[config.mk]
export PLATFORM = ihp-sg13g2
export DESIGN_NAME = tl_burst_rr_scheduler
export DESIGN_NICKNAME = d
export VERILOG_FILES = /design/src/rtl/tl_burst_rr_scheduler.sv
export SDC_FILE = /design/constraint.sdc
export NUM_CORES = 1
export LEC_CHECK = 0
export BUFFER_PORTS_ARGS = -buffer_cell sg13g2_buf_2
export CAP_MARGIN = 20
export CORE_MARGIN = 30
export CORE_UTILIZATION = 50
export CTS_BUF_LIST = sg13g2_buf_8
export CTS_CLUSTER_SIZE = 5
export DETAILED_ROUTE_END_ITERATION = 16
export PLACE_DENSITY = 0.89
export SETUP_SLACK_MARGIN = 0.2
export SLEW_MARGIN = 20
export SYNTH_ARGS = -nofsm -noshare
export SYNTH_HDL_FRONTEND = slang
export SYNTH_SLANG_ARGS = --single-unit
export TNS_END_PERCENT = 100
[constraint.sdc]
create_clock -name clk_i -period 1.8 [get_ports clk_i]
set_clock_uncertainty 0.05 [all_clocks]
set_input_delay 0 -clock clk_i [delete_from_list [all_inputs] [get_ports clk_i]]
set_output_delay 0 -clock clk_i [all_outputs]
set_load 0.01 [all_outputs]
[src/rtl/tl_burst_rr_scheduler.sv]
// Burst-aware round-robin scheduler for one shared TileLink A/C channel.
// Holds a grant from the first visible beat until the final beat of that message fires.
module tl_burst_rr_scheduler #(
  parameter int unsigned NumReq    = 4,
  parameter int unsigned DataWidth = 64,
  parameter int unsigned SizeWidth = 3,
  parameter int unsigned MaxSize   = 6
) (
  input  logic                        clk_i,
  input  logic                        rst_ni,
  input  logic [NumReq-1:0]           req_valid_i,
  input  logic [NumReq-1:0]           req_data_i,
  input  logic [NumReq*SizeWidth-1:0] req_size_i,
  output logic [NumReq-1:0]           req_ready_o,
  output logic                        dev_valid_o,
  input  logic                        dev_ready_i,
  output logic [NumReq-1:0]           sel_o,
  output logic                        last_o,
  output logic                        busy_o
);

  localparam int unsigned NonBurstSize = $clog2(DataWidth / 8);
  localparam int unsigned MaxBeats     = (MaxSize > NonBurstSize) ?
                                         (1 << (MaxSize - NonBurstSize)) : 1;
  localparam int unsigned BeatW        = $clog2(MaxBeats + 1);
  localparam int unsigned IdxW         = (NumReq > 1) ? $clog2(NumReq) : 1;

  typedef enum logic [0:0] {StIdle, StLocked} state_e;

  // Oversized requests saturate to the MaxSize burst length.
  function automatic logic [BeatW-1:0] burst_len(input logic data,
                                                 input logic [SizeWidth-1:0] size);
    int unsigned s;
    s = 32'(size);
    if (s > MaxSize) s = MaxSize;
    if (data && (s > NonBurstSize)) return BeatW'(32'(1) << (s - NonBurstSize));
    return BeatW'(1);
  endfunction

  function automatic logic [IdxW-1:0] next_idx(input logic [IdxW-1:0] idx);
    if (32'(idx) == NumReq - 1) return '0;
    return idx + IdxW'(1);
  endfunction

  state_e           r_state;
  logic [IdxW-1:0]  r_idx;
  logic [IdxW-1:0]  r_prio;
  logic [BeatW-1:0] r_beats;

  logic             w_any;
  logic [IdxW-1:0]  w_pick;
  logic [IdxW-1:0]  w_idx;
  logic [BeatW-1:0] w_len;
  logic             w_fire;

  assign w_any  = |req_valid_i;
  assign busy_o = (r_state == StLocked);

  // Scan from the farthest offset down so the nearest valid at/after r_prio wins.
  always_comb begin
    int unsigned t;
    t      = 0;
    w_pick = r_prio;
    for (int unsigned k = NumReq; k > 0; k--) begin
      t = 32'(r_prio) + k - 1;
      if (t >= NumReq) t = t - NumReq;
      if (req_valid_i[IdxW'(t)]) w_pick = IdxW'(t);
    end
  end

  assign w_idx = (r_state == StLocked) ? r_idx : w_pick;
  assign w_len = burst_len(req_data_i[w_idx], req_size_i[w_idx*SizeWidth +: SizeWidth]);

  always_comb begin
    sel_o       = '0;
    req_ready_o = '0;
    dev_valid_o = 1'b0;
    last_o      = 1'b0;
    w_fire      = 1'b0;
    unique case (r_state)
      StIdle: begin
        sel_o[w_pick]       = w_any;
        req_ready_o[w_pick] = w_any & dev_ready_i;
        dev_valid_o         = w_any;
        w_fire              = w_any & dev_ready_i;
        last_o              = w_fire && (w_len == BeatW'(1));
      end
      StLocked: begin
        sel_o[r_idx]       = 1'b1;
        req_ready_o[r_idx] = dev_ready_i;
        dev_valid_o        = req_valid_i[r_idx];
        w_fire             = req_valid_i[r_idx] & dev_ready_i;
        last_o             = w_fire && ((r_beats == BeatW'(1)) ||
                                        ((r_beats == '0) && (w_len == BeatW'(1))));
      end
    endcase
  end

  always_ff @(posedge clk_i or negedge rst_ni) begin
    if (!rst_ni) begin
      r_state <= StIdle;
      r_idx   <= '0;
      r_prio  <= '0;
      r_beats <= '0;
    end else begin
      unique case (r_state)
        StIdle: begin
          if (w_any) begin
            if (last_o) begin
              r_prio <= next_idx(w_pick);
            end else begin
              // A stalled first beat locks too, so the visible grant never moves.
              r_state <= StLocked;
              r_idx   <= w_pick;
              r_beats <= w_fire ? (w_len - BeatW'(1)) : w_len;
            end
          end
        end
        StLocked: begin
          if (w_fire) begin
            if (last_o) begin
              r_state <= StIdle;
              r_prio  <= next_idx(r_idx);
              r_beats <= '0;
            end else begin
              r_beats <= ((r_beats == '0) ? w_len : r_beats) - BeatW'(1);
            end
          end
        end
      endcase
    end
  end

  for (genvar g = 0; g < NumReq; g++) begin : g_size_chk
    a_size_legal: assert property (@(posedge clk_i) disable iff (!rst_ni)
      req_valid_i[g] |-> (32'(req_size_i[g*SizeWidth +: SizeWidth]) <= MaxSize));
  end

endmodule
# [Yosys cells after proc, flatten, opt, wreduce, memory -nomap -nowiden]
# Cells that the tools add are included.
[classes] addsub=17 n_mul=1 magnitude_cmp=15 n_eq_ne=9 shift=2 mux=62 bitwise_logic=7 reduce_logical=12
[ops] operator="$ge 32x3->1 const B" count=4
[ops] operator="$mux 2" count=17
[ops] operator="$gt 32x2->1 const B" count=1
[ops] operator="$mux 4" count=8
[ops] operator="$shl 1x32->4 const A" count=1
[ops] operator="$sub 32x2->32 const B" count=1
[ops] operator="$pmux 4 s2" count=3
[ops] operator="$lt 2x3->1 const B" count=7
[ops] operator="$mux 1" count=20
[ops] operator="$and 4x4->4" count=3
[ops] operator="$bmux 1 s2" count=6
[ops] operator="$shiftx 12x5->3" count=1
[ops] operator="$sub 3x1->4 const B" count=3
[ops] operator="$eq 4x1->1 const B" count=2
[ops] operator="$ne 2x2->1 const B" count=4
[ops] operator="$pmux 1 s2" count=4
[ops] operator="$sub 2x1->2 const B" count=4
[ops] operator="$sub 4x1->4 const B" count=2
[ops] operator="$add 2x2->3 const B" count=2
[ops] operator="$logic_and 1x1->1" count=6
[ops] operator="$reduce_and 3->1" count=2
[ops] operator="$sub 4x1->5 const B" count=1
[ops] operator="$add 2x1->2 const B" count=2
[ops] operator="$add 2x3->4 const B" count=1
[ops] operator="15 further kinds" count=20
[totals] register_bits=9 in_bits=23

# [Logic depth before layout (Yosys ltp)]
# Gate-level depths: netlist of the first run.
[logic_depth] word_depth=31 mapped_depth=9 depth_no_buf=8

# [Worst setup path after synthesis of the first run]
# OpenSTA, ideal clock, no wires.
[synth_path] kind="reg2reg" startpoint="register r_prio[1]" endpoint="register r_beats[1]" setup_time_ps=119 t_arrival_ps=1485 required_time_ps=1631 path_slack_ps=146 path_stages_with_launch=10 period_less_slack_ps=1654 path_cell_list="dfrbpq_1 -> or3_1 -> nand4_1 -> nand3_1 -> nand2_2 -> mux4_1 -> buf_8 -> a221oi_1 -> and4_1 -> nand3b_1"
[synth_between] elab_chain_cells=27 word_cells_on_any_way=63 cone_classes="add/sub: 15; mul: 1; order compare: 6; eq/ne: 2; shift: 2; mux: 31; reduce/logical: 6"
[synth_rtl] element="start, declared" line_no="47" text="logic [IdxW-1:0] r_prio;"
[synth_rtl] element="start signal, assigned" line_no="110" text="r_prio <= next_idx(w_pick);"
[synth_rtl] element="start signal, assigned" line_no="123" text="r_prio <= next_idx(r_idx);"
[synth_rtl] element="$add 2x3->4" line_no="65" text="t = 32'(r_prio) + k - 1;"
[synth_rtl] element="$sub 4x1->5" line_no="65"
[synth_rtl] element="$ge 32x3->1 / $sub 2x1->2 (equally long branches)" line_no="66" text="if (t >= NumReq) t = t - NumReq;"
[synth_rtl] element="$mux 2" line_no="66"
[synth_rtl] element="$bmux 1 s2" line_no="67" text="if (req_valid_i[IdxW'(t)]) w_pick = IdxW'(t);"
[synth_rtl] element="$mux 1 (implied by the code)" line_no="67"
[synth_rtl] element="$mux 2 (3 in series)" line_no="67"
[synth_rtl] element="$mux 2 *" line_no="67"
[synth_rtl] element="(+9 left out)"
[synth_rtl] element="$eq 4x1->1" line_no="86, 94"
[synth_rtl] element="$logic_and 1x1->1" line_no="94" text="((r_beats == '0) && (w_len == BeatW'(1))));"
[synth_rtl] element="$logic_or 1x1->1" line_no="93" text="last_o = w_fire && ((r_beats == BeatW'(1)) ||"
[synth_rtl] element="$logic_and 1x1->1" line_no="93"
[synth_rtl] element="$pmux 1 s2" line_no="80" text="unique case (r_state)"
[synth_rtl] element="$mux 4" line_no="121" text="if (last_o) begin"
[synth_rtl] element="$mux 4" line_no="120" text="if (w_fire) begin"
[synth_rtl] element="$pmux 4 s2" line_no="106" text="unique case (r_state)"
[synth_rtl] element="end signal, assigned" line_no="115" text="r_beats <= w_fire ? (w_len - BeatW'(1)) : w_len;"
[synth_rtl] element="end signal, assigned" line_no="126" text="r_beats <= ((r_beats == '0) ? w_len : r_beats) - BeatW'(1);"
[synth_rtl] element="end, declared" line_no="48" text="logic [BeatW-1:0] r_beats;"
# Every way passes the cells marked *; elsewhere a longest branch is shown, timed or not. The select of a mux whose other input is x is not followed.
# A chain may end at the register's enable or synchronous reset.

# [Final worst setup path of the first run]
[layout_path] startpoint="register r_prio[0]" endpoint="register r_beats[1]"
# Same word-level chain as after synthesis.

==> impl_results.md, run 1 <==
* Outcome: finished clean
* Layout Nets at 228
* Clock Sink Count at 9
* Finished Layout Cells at 204
* First-pass GRT wire length at 8452 um
* Max-fanout violation count at 0
* Gr usage total at 4.822%
* Post-synthesis sequential area ratio at 22.56%
* Syn Nets at 173
* PwrDens at 734.3 nW/um^2
* Seq pwr share at 27.5%
* Worst relative slew slack at 90.18%
* Synth Register Bits at 9
* Starting density of the core at 52.18%
* First drt pass iteration count at 4
* Commonest cells after routing, fill and taps aside: 35 x buf_2, 18 x buf_1, 16 x inv_1
* Drt total wl at 5517 um
* Max-slew violations at 0
* Mapped Cells at 150
* RSZ-0062 raised after global routing: yes
* VDD IR max at 20.59 mV
* Final worst path period share at 93.60%
* Setup ws final at 0.1152 ns
* Psw at 0.0007136 W
* WP data arrival at 1.64 ns
* DR vias at 1386
* Final setup fails at 0
* Pint at 0.001096 W
* DRC Markers at 0
* Largest net degree at the start of global routing at 9
* Worst-Skew Late Latency at 0.12 ns
* Std cell rows at 16
* DP Area at 2261 um^2
* Tightest Pin Transition at 0.2462 ns
* Post-DR vias/cell at 6.794
* Inserted Clock Buffers at 3
* Switch share at 39.44%
* # H-tree levels at 1
* Tap cells at 0
* Final Hold Fails at 0
* CTS clk-pin slew, worst paths at 0.03 ns
* Worst Path Required at 1.75 ns
* I/O Pins at 34
* N_diodes at 0
* Fmax at 0.5935 GHz
* Root buffer selected by CTS: buf_8
* Setup CP Type: reg -> reg
* Post-route ant nets at 0
* Max Buffers Root-to-Sink at 2
* Most common cell after layout, fill and taps aside: buf_2
* Netlist cell types at 30
* Port buffer count at 33
* CP max FO at 7
* Layout area overhead at 26.09%
* Setup Slack @ Placement at 0.09513 ns
* Placeable core region at 3745 um^2
* Routability congestion estimate at 0.5272
* TritonCTS clock tree: built
* Comb power frac at 62.6%
* Width of the chip at 122.5 um
* Max Cap Violations at 0
* Design area at 2464 um^2
* Routed len/inst at 27.04 um
* Layout cell share with drive strength beyond 1 at 23.04%
* Worst Setup Start Kind: flop
* 1st-iter DRT viols at 135
* Hold WC Path Type: in -> reg
* Yosys warning count at 1
* GRT overflow at 0
* Mapped cell area at 1954 um^2
* Mean post-synth cell area at 13.03 um^2
* TNS Setup at 0 ns
* Hold WS at 0.1293 ns
* DP HPWL at 4313 um
* Vias in the first global route at 1251
* Dpl cells at 186
* Die height at 122.5 um
* Clock network power share at 9.9%
* Lkg Pwr at 95.56 nW
* Die Footprint at 15010 um^2
* Worst setup EP type: flop
* Antenna violations before repair at 0
* Period minus WS final at 1.685 ns
==> cell usage after synthesis (all sizes together) <==
| cell | count | area (um^2) |
|---|---|---|
| mux4 | 6 | 228.6 |
| a22oi | 4 | 43.39 |
| or3 | 1 | 12.70 |
| a21o | 6 | 78.02 |
| o21ai | 13 | 117.9 |
| and3 | 2 | 25.40 |
| nand2b | 5 | 45.36 |
| inv | 16 | 87.09 |
| nor4 | 1 | 10.89 |
| nor2 | 14 | 105.2 |
| and2 | 13 | 117.9 |
| nand2 | 12 | 90.72 |
| a21oi | 7 | 68.95 |
| nand3b | 5 | 63.50 |
| a221oi | 3 | 43.55 |
| and4 | 2 | 29.03 |
| mux2 | 4 | 72.58 |
| nor2b | 5 | 45.36 |
| nand4 | 4 | 43.55 |
| xor2 | 2 | 29.03 |
| nand3 | 8 | 72.58 |
| nor3 | 3 | 27.22 |
| or2 | 1 | 9.072 |
| buf | 4 | 45.36 |
| dfrbpq | 9 | 440.9 |
==> through the flow <==
step	power (W)	utilization (%)
2_1_floorplan	0.001270	-
3_3_place_gp	0.001475	60.37
3_5_place_dp	0.001526	60.37
4_1_cts	0.001737	63.66
5_1_grt	0.001908	65.79
6_report	0.001809	65.79
==> final timing paths <==
| check | startpoint | end | slack [ns] | cells past startpoint |
|---|---|---|---|---|
| max in group asynchronous | rst_ni | r_beats[3]$_DFFE_PN0P_ | 1.04 | 3 |
| min in group asynchronous | rst_ni | r_idx[0]$_DFFE_PN0P_ | 0.35 | 2 |
| worst max register to register | r_prio[0]$_DFFE_PN0P_ | r_beats[1]$_DFFE_PN0P_ | 0.12 | 8 |
| worst max-delay path | r_prio[0]$_DFFE_PN0P_ | r_beats[1]$_DFFE_PN0P_ | 0.12 | 8 |
| worst min register to register | r_beats[1]$_DFFE_PN0P_ | r_beats[1]$_DFFE_PN0P_ | 0.30 | 2 |
| worst min-delay path | dev_ready_i | r_beats[3]$_DFFE_PN0P_ | 0.13 | 4 |
==> cell families after synthesis <==
| family | synth area share (%) |
|---|---|
| AND/OR/NAND/NOR | 35.75 |
| AO/OA/AOI/OAI | 18.01 |
| buffers and inverters | 6.779 |
| multiplexers | 15.41 |
| flip-flops | 22.56 |
| XOR/XNOR | 1.486 |
==> critical path, cell delays in order, from the launching register on <==
cell and delay [ns]:
dfrbpq_2 0.20, nor2b_2 0.05, o21ai_1 0.18, nand3_1 0.18, nand2_2 0.07, mux4_1 0.32
a221oi_1 0.24, and4_1 0.20, nand3b_1 0.07
==> layer usage <==
layer	vias up	wire [um]	global-route usage, %
Metal1	655	-	-
Metal2	630	2908	13.29
Metal3	101	2130	6.762
Metal4	0	478	0
Metal5	-	0	0
==> cell type report <==
type / instances / area (um^2)
Multi-Input combinational cell: 121 / 1390
Fill cell: 196 / 1281
Timing Repair Buffer: 54 / 464.5
Sequential cell: 9 / 444.5
Inverter: 16 / 88.91
Clock buffer: 3 / 70.76
Clock inverter: 1 / 5.443
==> what timing repair did <==
action | CTS | global route
pin swaps | 3 | 5
resized for setup | 1 | 5
endpoints found under the hold margin | 1 | 0
endpoints found under the setup margin | 8 | 10
hold buffers | 1 | 0
setup buffers | 4 | 9
==> power groups by stage <==
stage | sequential [W] | combinational (W) | clock (W)
finish | 0.000498 | 0.00113 | 0.000180
global route | 0.000509 | 0.00121 | 0.000188
CTS | 0.000489 | 0.00107 | 0.000183
detailed placement | 0.000492 | 0.00103 | 0
global placement | 0.000485 | 0.000990 | 0
floorplan | 0.000448 | 0.000821 | 0
==> flip-flops by register name (all words and copies together) (netlist names) <==
name / flops
r_prio: 2
busy_o: 1
r_idx: 2
r_beats: 4
Note: power is estimated with default switching activity, not from simulation.
==> run 2: changes to the inputs <==
--- a/config.mk
+++ b/config.mk
@@ -13,5 +13,5 @@
 export CTS_CLUSTER_SIZE = 5
 export DETAILED_ROUTE_END_ITERATION = 16
-export PLACE_DENSITY = 0.89
+export PLACE_DENSITY = 0.8
 export SETUP_SLACK_MARGIN = 0.2
 export SLEW_MARGIN = 20
==> constraint.sdc (replaced) <==
create_clock -name clk_i -period 1.8 [get_ports clk_i]
set_clock_uncertainty 0.05 [all_clocks]
set_input_delay 0.18 -clock clk_i [delete_from_list [all_inputs] [get_ports clk_i]]
set_output_delay 0.18 -clock clk_i [all_outputs]
set_load 0.01 [all_outputs]
==> run 2 against run 1 <==
Via count shrank 2.7%. Utilization grew 2.0 points. Final area increased by 3.1%. Final cell count increased by 3.4%. Global-route usage fell by 0.078 points. Largest power group unchanged. Highest routed layer is now Metal5. Largest cell class unchanged. Critical endpoint is now r_beats[2]$_DFFE_PN0P_. Sequential share of layout area fell by 0.54 points.
==> impl_results.md, run 2 (synthesized netlist as in run 1, its figures left out) <==
* Tap cells at 0 (unchanged)
* Top delay family on crit path: compound AO/OA/AOI/OAI gates
* Starting density of the core at 52.18% (unchanged)
* Die Footprint at 15010 um^2 (unchanged)
* Clock Sink Count at 9 (unchanged)
* Hold-fix buffers, CTS at 0 (-1)
* Crit path depth at 11 (+3)
* CTS clk-pin slew, worst paths at 0.02 ns (about the same)
* Fill cells at 213 (+8.7%)
* Worst relative slew slack at 88.90% (-1.3 points)
* Final Hold Fails at 0 (unchanged)
* TritonCTS clock tree: built
* 1st-iter DRT viols at 125 (-7.4%)
* Worst R2R End: r_beats[2]$_DFFE_PN0P_
* Largest registers: r_beats: 4 flops, r_idx: 2 flops, r_prio: 2 flops
* Gr usage total at 4.744% (-0.078 points)
* Std cell rows at 16 (unchanged)
* Worst Path Required at 1.76 ns (about the same)
* Max Buffers Root-to-Sink at 2 (unchanged)
* Worst-Skew Late Latency at 0.12 ns (about the same)
* First-pass GRT wire length at 8373 um (-0.93%)
* Layout cell share with drive strength beyond 1 at 23.70% (+0.66 points)
* WP data arrival at 1.59 ns (-0.05 ns)
* Drt total wl at 5372 um (-2.6%)
* Post-DR vias/cell at 6.389 (-6.0%)
* Routed len/inst at 25.46 um (-5.9%)
* VDD IR max at 15.03 mV (-27%)
* Routability congestion estimate at 0.5386 (+2.2%)
* Design Power at 0.001863 W (+3.0%)
* Reg2reg path depth at 11 (+3)
* Worst Path Buf+Inv at 3 (+3)
* Layout Nets at 235 (+3.1%)
* Root buffer selected by CTS: buf_8
* Worst setup EP type: flop
* Max Cap Violations at 0 (unchanged)
* DR vias at 1348 (-2.7%)
* Slowest stage delay, CP at 0.20 ns (-0.12 ns)
* R2R Setup Slk at 0.17 ns (+0.05 ns)
* Largest net degree at the start of global routing at 9 (unchanged)
* Layout area overhead at 29.99%
* Setup CP Type: reg -> reg
* Outcome: finished clean
* TNS Setup at 0 ns (unchanged)
* GRT overflow at 0 (unchanged)
* Lkg Pwr at 88.62 nW (-7.3%)
* First drt pass iteration count at 4 (unchanged)
* I/O Pins at 34 (unchanged)
* Port buffer count at 33 (unchanged)
* RSZ-0062 raised after global routing: yes
* Period minus WS final at 1.632 ns (-0.05320 ns)
* Final worst path period share at 90.64% (-3.0 points)
* Vias in the first global route at 1310 (+4.7%)
* Reg2Reg Launch Point: r_prio[1]$_DFFE_PN0P_
* Max-fanout violation count at 0 (unchanged)
* Commonest cells after routing, fill and taps aside: 37 x buf_2, 22 x buf_1, 17 x inv_1
* PwrDens at 733.6 nW/um^2 (-0.10%)
* Crit path cell chain: buf_2 -> nor2b_1 -> o21ai_1 -> nand4_1 -> buf_2 -> buf_1 -> a21o_1 -> and2_1 -> a221oi_1 -> and3_1 -> a21o_1
* Width of the chip at 122.5 um (unchanged)
* Die height at 122.5 um (unchanged)
* Final setup fails at 0 (unchanged)
* Worst Setup Start Kind: flop
* Tightest Pin Transition at 0.2783 ns (+0.03208 ns)
* Antenna violations before repair at 0 (unchanged)
* DRC Markers at 0 (unchanged)
* DP HPWL at 4355 um (+0.98%)
* Max-slew violations at 0 (unchanged)
* Placeable core region at 3745 um^2 (unchanged)
* Max reg flops at 4 (unchanged)
* Biggest register: r_beats
* Fmax at 0.6129 GHz (+3.3%)
* Crit-path slowest cell: dfrbpq_2
* N_diodes at 0 (unchanged)
* CP max FO at 5 (-2)
* Post-route ant nets at 0 (unchanged)
* Inserted Clock Buffers at 3 (unchanged)
* # H-tree levels at 1 (unchanged)
* Hold WC Path Type: in -> async
* Most common cell after layout, fill and taps aside: buf_2
-- run 2: per-layer routing --
layer | wire, um | vias to the layer above | track usage, %
Metal1 | - | 668 | -
Metal2 | 2649 | 614 | 11.92
Metal3 | 2366 | 64 | 7.431
Metal4 | 353 | 2 | 0.1489
Metal5 | 3 | - | 0
-- run 2: through the flow --
step | instances | instance area, um^2 | utilization, % | setup slack, ns | hold slack [ns]
floorplan | 150 | 1956 | - | 0.1741 | 0.2270
global placement | 189 | 2283 | 60.95 | 0.1460 | 0.2854
detailed placement | 189 | 2283 | 60.95 | 0.08941 | 0.2941
CTS | 202 | 2440 | 65.16 | 0.2118 | 0.1828
global route | 211 | 2540 | 67.83 | 0.07792 | 0.1861
finish | 211 | 2540 | 67.83 | 0.1684 | 0.1847
-- run 2: cell type report --
class                   count  area (um^2)  share of cell area, %
multi-input cells         121         1399                  55.07
repair buffers             61        533.4                  21.00
flip-flops and latches      9        444.5                  17.50
inverters                  16        87.09                  3.429
clock buffers               3        70.76                  2.786
clock inverters             1        5.443                 0.2143
-- run 2: worst reg2reg max path: stages (launching register included) --
cell	delay (ns)
dfrbpq_2	0.20
buf_2	0.09
nor2b_1	0.04
o21ai_1	0.11
nand4_1	0.16
buf_2	0.13
buf_1	0.07
a21o_1	0.12
and2_1	0.07
a221oi_1	0.19
and3_1	0.18
a21o_1	0.10
-- run 2: worst max path at each step --
stage                     slack [ns]                endpoint                   from
final                           0.17  r_beats[2]$_DFFE_PN0P_  r_prio[1]$_DFFE_PN0P_
after CTS                       0.21                  last_o  r_prio[0]$_DFFE_PN0P_
after global routing            0.08                  last_o  r_prio[1]$_DFFE_PN0P_
after detailed placement        0.09  r_beats[2]$_DFFE_PN0P_         req_valid_i[2]
after global placement          0.15  r_beats[2]$_DFFE_PN0P_         req_valid_i[2]
after floorplan                 0.17  r_beats[2]$_DFFE_PN0P_         req_valid_i[2]
-- run 2: timing repair --
item | 4_1_cts | 5_1_grt
setup endpoints to repair | 3 | 10
setup buffers | 9 | 9
gates cloned | 0 | 0
gates resized for setup | 3 | 8
pin swaps | 5 | 8
-- run 2: power by group --
| group | internal, W | total, W | switching, W |
|---|---|---|---|
| Sequential | 0.000408 | 0.000487 | 0.0000792 |
| Combinational | 0.000621 | 0.00120 | 0.000581 |
| Clock | 0.000124 | 0.000174 | 0.0000502 |
| Total | 0.00115 | 0.00186 | 0.000710 |
==> run 3: changes to the inputs <==
- ABC_AREA: not set -> 1
- CORE_UTILIZATION: 50 -> 52
- PLACE_DENSITY: 0.8 -> 0.81
==> run 3 against run 2 <==
The flow now finishes with violations (negative setup slack). Maximum frequency decreased by 15%. Sequential cell count unchanged. Largest cell class unchanged. Global-route usage decreased by 0.24 points. Worst hold slack got worse by 0.0051 ns. Area after synthesis increased by 13%. Critical path type is now reg -> out.
==> impl_results.md, run 3 <==
* Area share of the largest cell type after synthesis at 19.98% (-2.6 points)
* Max Cap Violations at 0 (unchanged)
* GRT overflow at 0 (unchanged)
* Synth cell count leaders: 58 x nand2_1, 23 x nand3_1, 18 x inv_1
* Yosys warning count at 1 (unchanged)
* Crit path cell chain: xnor2_1 -> nand2_2 -> nand2_2 -> nand2_2 -> nand2_2 -> nand2_2 -> nand2_2 -> nand2_2 -> nand2_2 -> nand2_2 -> nand2_1 -> nand2_2 -> nand2_2 -> nand2_2 -> a22oi_1 -> buf_2 -> buf_2
* # H-tree levels at 1 (unchanged)
* Clock Sink Count at 9 (unchanged)
* CP max FO at 8 (+3)
* Failing checks: negative setup slack
* Layout Nets at 283 (+20%)
* Period minus WS final at 1.927 ns (+0.2952 ns)
* Layout area overhead at 24.51%
* Starting density of the core at 52.98% (+0.80 points)
* DP HPWL at 4350 um (-0.11%)
* Root buffer selected by CTS: buf_8
* Port buffer count at 33 (unchanged)
* Largest net degree at the start of global routing at 9 (unchanged)
* Worst Path Buf+Inv at 2 (-1)
* Biggest register: r_beats
* Commonest cells after routing, fill and taps aside: 40 x nand2_1, 37 x buf_2, 35 x nand2_2, 23 x nand3_1, 18 x inv_1
* Setup ws final at -0.1268 ns (-0.2952 ns)
* Routed len/inst at 20.97 um (-18%)
* First-pass GRT wire length at 8200 um (-2.1%)
* Synth Register Bits at 9 (unchanged)
* Max Buffers Root-to-Sink at 2 (unchanged)
* Top post-synthesis cells by area: dfrbpq_1 20%, nand2_1 19%, nand3_1 9.5%
* I/O Pins at 34 (unchanged)
* Worst setup EP type: output pin
* Mapped cell area at 2206 um^2 (+13%)
* Max-fanout violation count at 0 (unchanged)
* Largest registers: r_beats: 4 flops, r_idx: 2 flops, r_prio: 2 flops
* Max reg flops at 4 (unchanged)
* Antenna violations before repair at 0 (unchanged)
* WP data arrival at 1.70 ns (+0.11 ns)
* Syn Nets at 228 (+32%)
* Hold-fix buffers, CTS at 0 (unchanged)
* Gr usage total at 4.507% (-0.24 points)
* Post-synthesis sequential area ratio at 19.98% (-2.6 points)
* N_diodes at 0 (unchanged)
* Mean post-synth cell area at 10.76 um^2 (-17%)
* Final worst path period share at 107.0% (+16 points)
* Main flop type after synthesis: dfrbpq_1
* Top delay family on crit path: simple AND/OR/NAND/NOR gates
* Drt total wl at 5432 um (+1.1%)
* Max-slew violations at 0 (unchanged)
* Worst Setup Start Kind: flop
* Synth area leader: dfrbpq_1
* Fmax at 0.5190 GHz (-15%)
* 1st-iter DRT viols at 71 (-43%)
* DRC Markers at 0 (unchanged)
* Final Hold Fails at 0 (unchanged)
* CTS clk-pin slew, worst paths at 0.02 ns (about the same)
* Worst Path Required at 1.57 ns (-0.19 ns)
* RSZ-0062 raised after global routing: yes
* Std cell rows at 17 (+1)
* Inserted Clock Buffers at 3 (unchanged)
* Tap cells at 0 (unchanged)
* Layout cell share with drive strength beyond 1 at 37.45% (+14 points)
* Post-route ant nets at 0 (unchanged)
* Most common cell after layout, fill and taps aside: nand2_1
* Die height at 125.1 um (+2.1%)
* Setup CP Type: reg -> out
* Placeable core region at 4164 um^2 (+11%)
* Final setup fails at 9 (+9)
* Outcome: complete, but fails checks
* First drt pass iteration count at 4 (unchanged)
* Worst-Skew Late Latency at 0.12 ns (about the same)
* Netlist cell types at 27 (-10%)
* Design area at 2747 um^2 (+8.1%)
* Worst relative slew slack at 90.75% (+1.9 points)
* Vias in the first global route at 1372 (+4.7%)
* Tightest Pin Transition at 0.2318 ns (-0.04651 ns)
* Width of the chip at 125.1 um (+2.1%)
* Most used cell, CP: nand2_2
* Slowest stage delay, CP at 0.26 ns (+0.06 ns)
* Routability congestion estimate at 0.5403 (+0.32%)
* Die Footprint at 15660 um^2 (+4.3%)
* Most frequent cell after synthesis: nand2_1
* Crit-path slowest cell: dfrbpq_2
* Post-layout utilization of the core at 65.97% (-1.9 points)
* TritonCTS clock tree: built
* DP Area at 2486 um^2 (+8.9%)
* DR vias at 1490 (+11%)
* Mapped Cells at 205 (+37%)
* Hold WC Path Type: in -> async
* Post-DR vias/cell at 5.753 (-10%)
[run 3: changes by cell type after synthesis, sizes merged, moves of 3 or more]
cell	change
nand3	+15
mux2	-4
nand4	-3
inv	+4
mux4	-6
nor2b	-3
nand2	+63
and2	-12
a21oi	+9
a21o	-5
nand3b	-5
nor2	+9
nor3	+4
[run 3: cells by family (layout without fill, tap and decap cells)]
family / count (synthesis) / count (layout) / share of synthesized area [%]
flops: 9 / 9 / 19.98
buf+inv: 24 / 78 / 11.43
xor+xnor: 3 / 3 / 1.974
compound gates: 32 / 32 / 14.06
simple gates: 137 / 137 / 52.55
[run 3: area by class of cell]
cell class,count,area [um^2]
Sequential cell,9,444.5
Fill cell,244,1417
Multi-Input combinational cell,172,1622
Clock buffer,3,70.76
Inverter,20,128.8
Clock inverter,1,5.443
Timing Repair Buffer,54,475.4
[run 3: per-layer routing]
layer	wire [um]	up-vias	global-route usage (%)
Metal1	-	780	-
Metal2	2828	656	11.52
Metal3	2330	50	7.029
Metal4	254	4	0
Metal5	19	-	0
[run 3: worst paths after layout]
kind                       depth (start not counted)  slack (ns)                   start                      to
max in group asynchronous                          2        1.23                  rst_ni        busy_o$_DFF_PN0_
max                                               17       -0.13   r_prio[0]$_DFFE_PN0P_                  last_o
min                                                1        0.18                  rst_ni  r_beats[2]$_DFFE_PN0P_
max reg2reg                                       18       -0.11   r_prio[0]$_DFFE_PN0P_  r_beats[2]$_DFFE_PN0P_
min reg2reg                                        2        0.24  r_beats[3]$_DFFE_PN0P_  r_beats[3]$_DFFE_PN0P_
min in group clk_i                                 2        0.24  r_beats[3]$_DFFE_PN0P_  r_beats[3]$_DFFE_PN0P_
[run 3: timing repair]
item | CTS | global route
gates resized for setup | 10 | 19
setup endpoints to repair | 16 | 18
pin swaps | 9 | 14
setup buffers | 7 | 2
[run 3: worst register-to-register path, stage delays in order, from the launching register on]
cell and delay, ns:
dfrbpq_2 0.26, xnor2_1 0.20, nand2_2 0.11, nand2_1 0.06
nand2_2 0.05, nand2_2 0.05, nand2_2 0.06, nand2_1 0.04
nand3_1 0.08, nand2_2 0.10, nand3_1 0.10, nand2_2 0.08
o21ai_1 0.09, buf_1 0.09, nor3_2 0.14, nand2_2 0.08
nand2_2 0.04, nand2_2 0.05, a21oi_2 0.05
[run 3: per-stage QoR]
| step | worst slack, ns | hold WS [ns] | cells | setup TNS [ns] |
|---|---|---|---|---|
| final | -0.1268 | 0.1796 | 259 | -0.8144 |
| after floorplan | 0.1450 | 0.2112 | 205 | 0 |
| after global routing | -0.2590 | 0.1776 | 259 | -2.168 |
| after detailed placement | -0.06309 | 0.2328 | 246 | -0.2449 |
| after CTS | -0.06849 | 0.1783 | 257 | -0.3144 |
| after global placement | -0.02485 | 0.2257 | 246 | -0.06621 |
Power of run 3 is not shown: default switching activity piles up to over one toggle a cycle in this logic, so the estimate is an artifact.
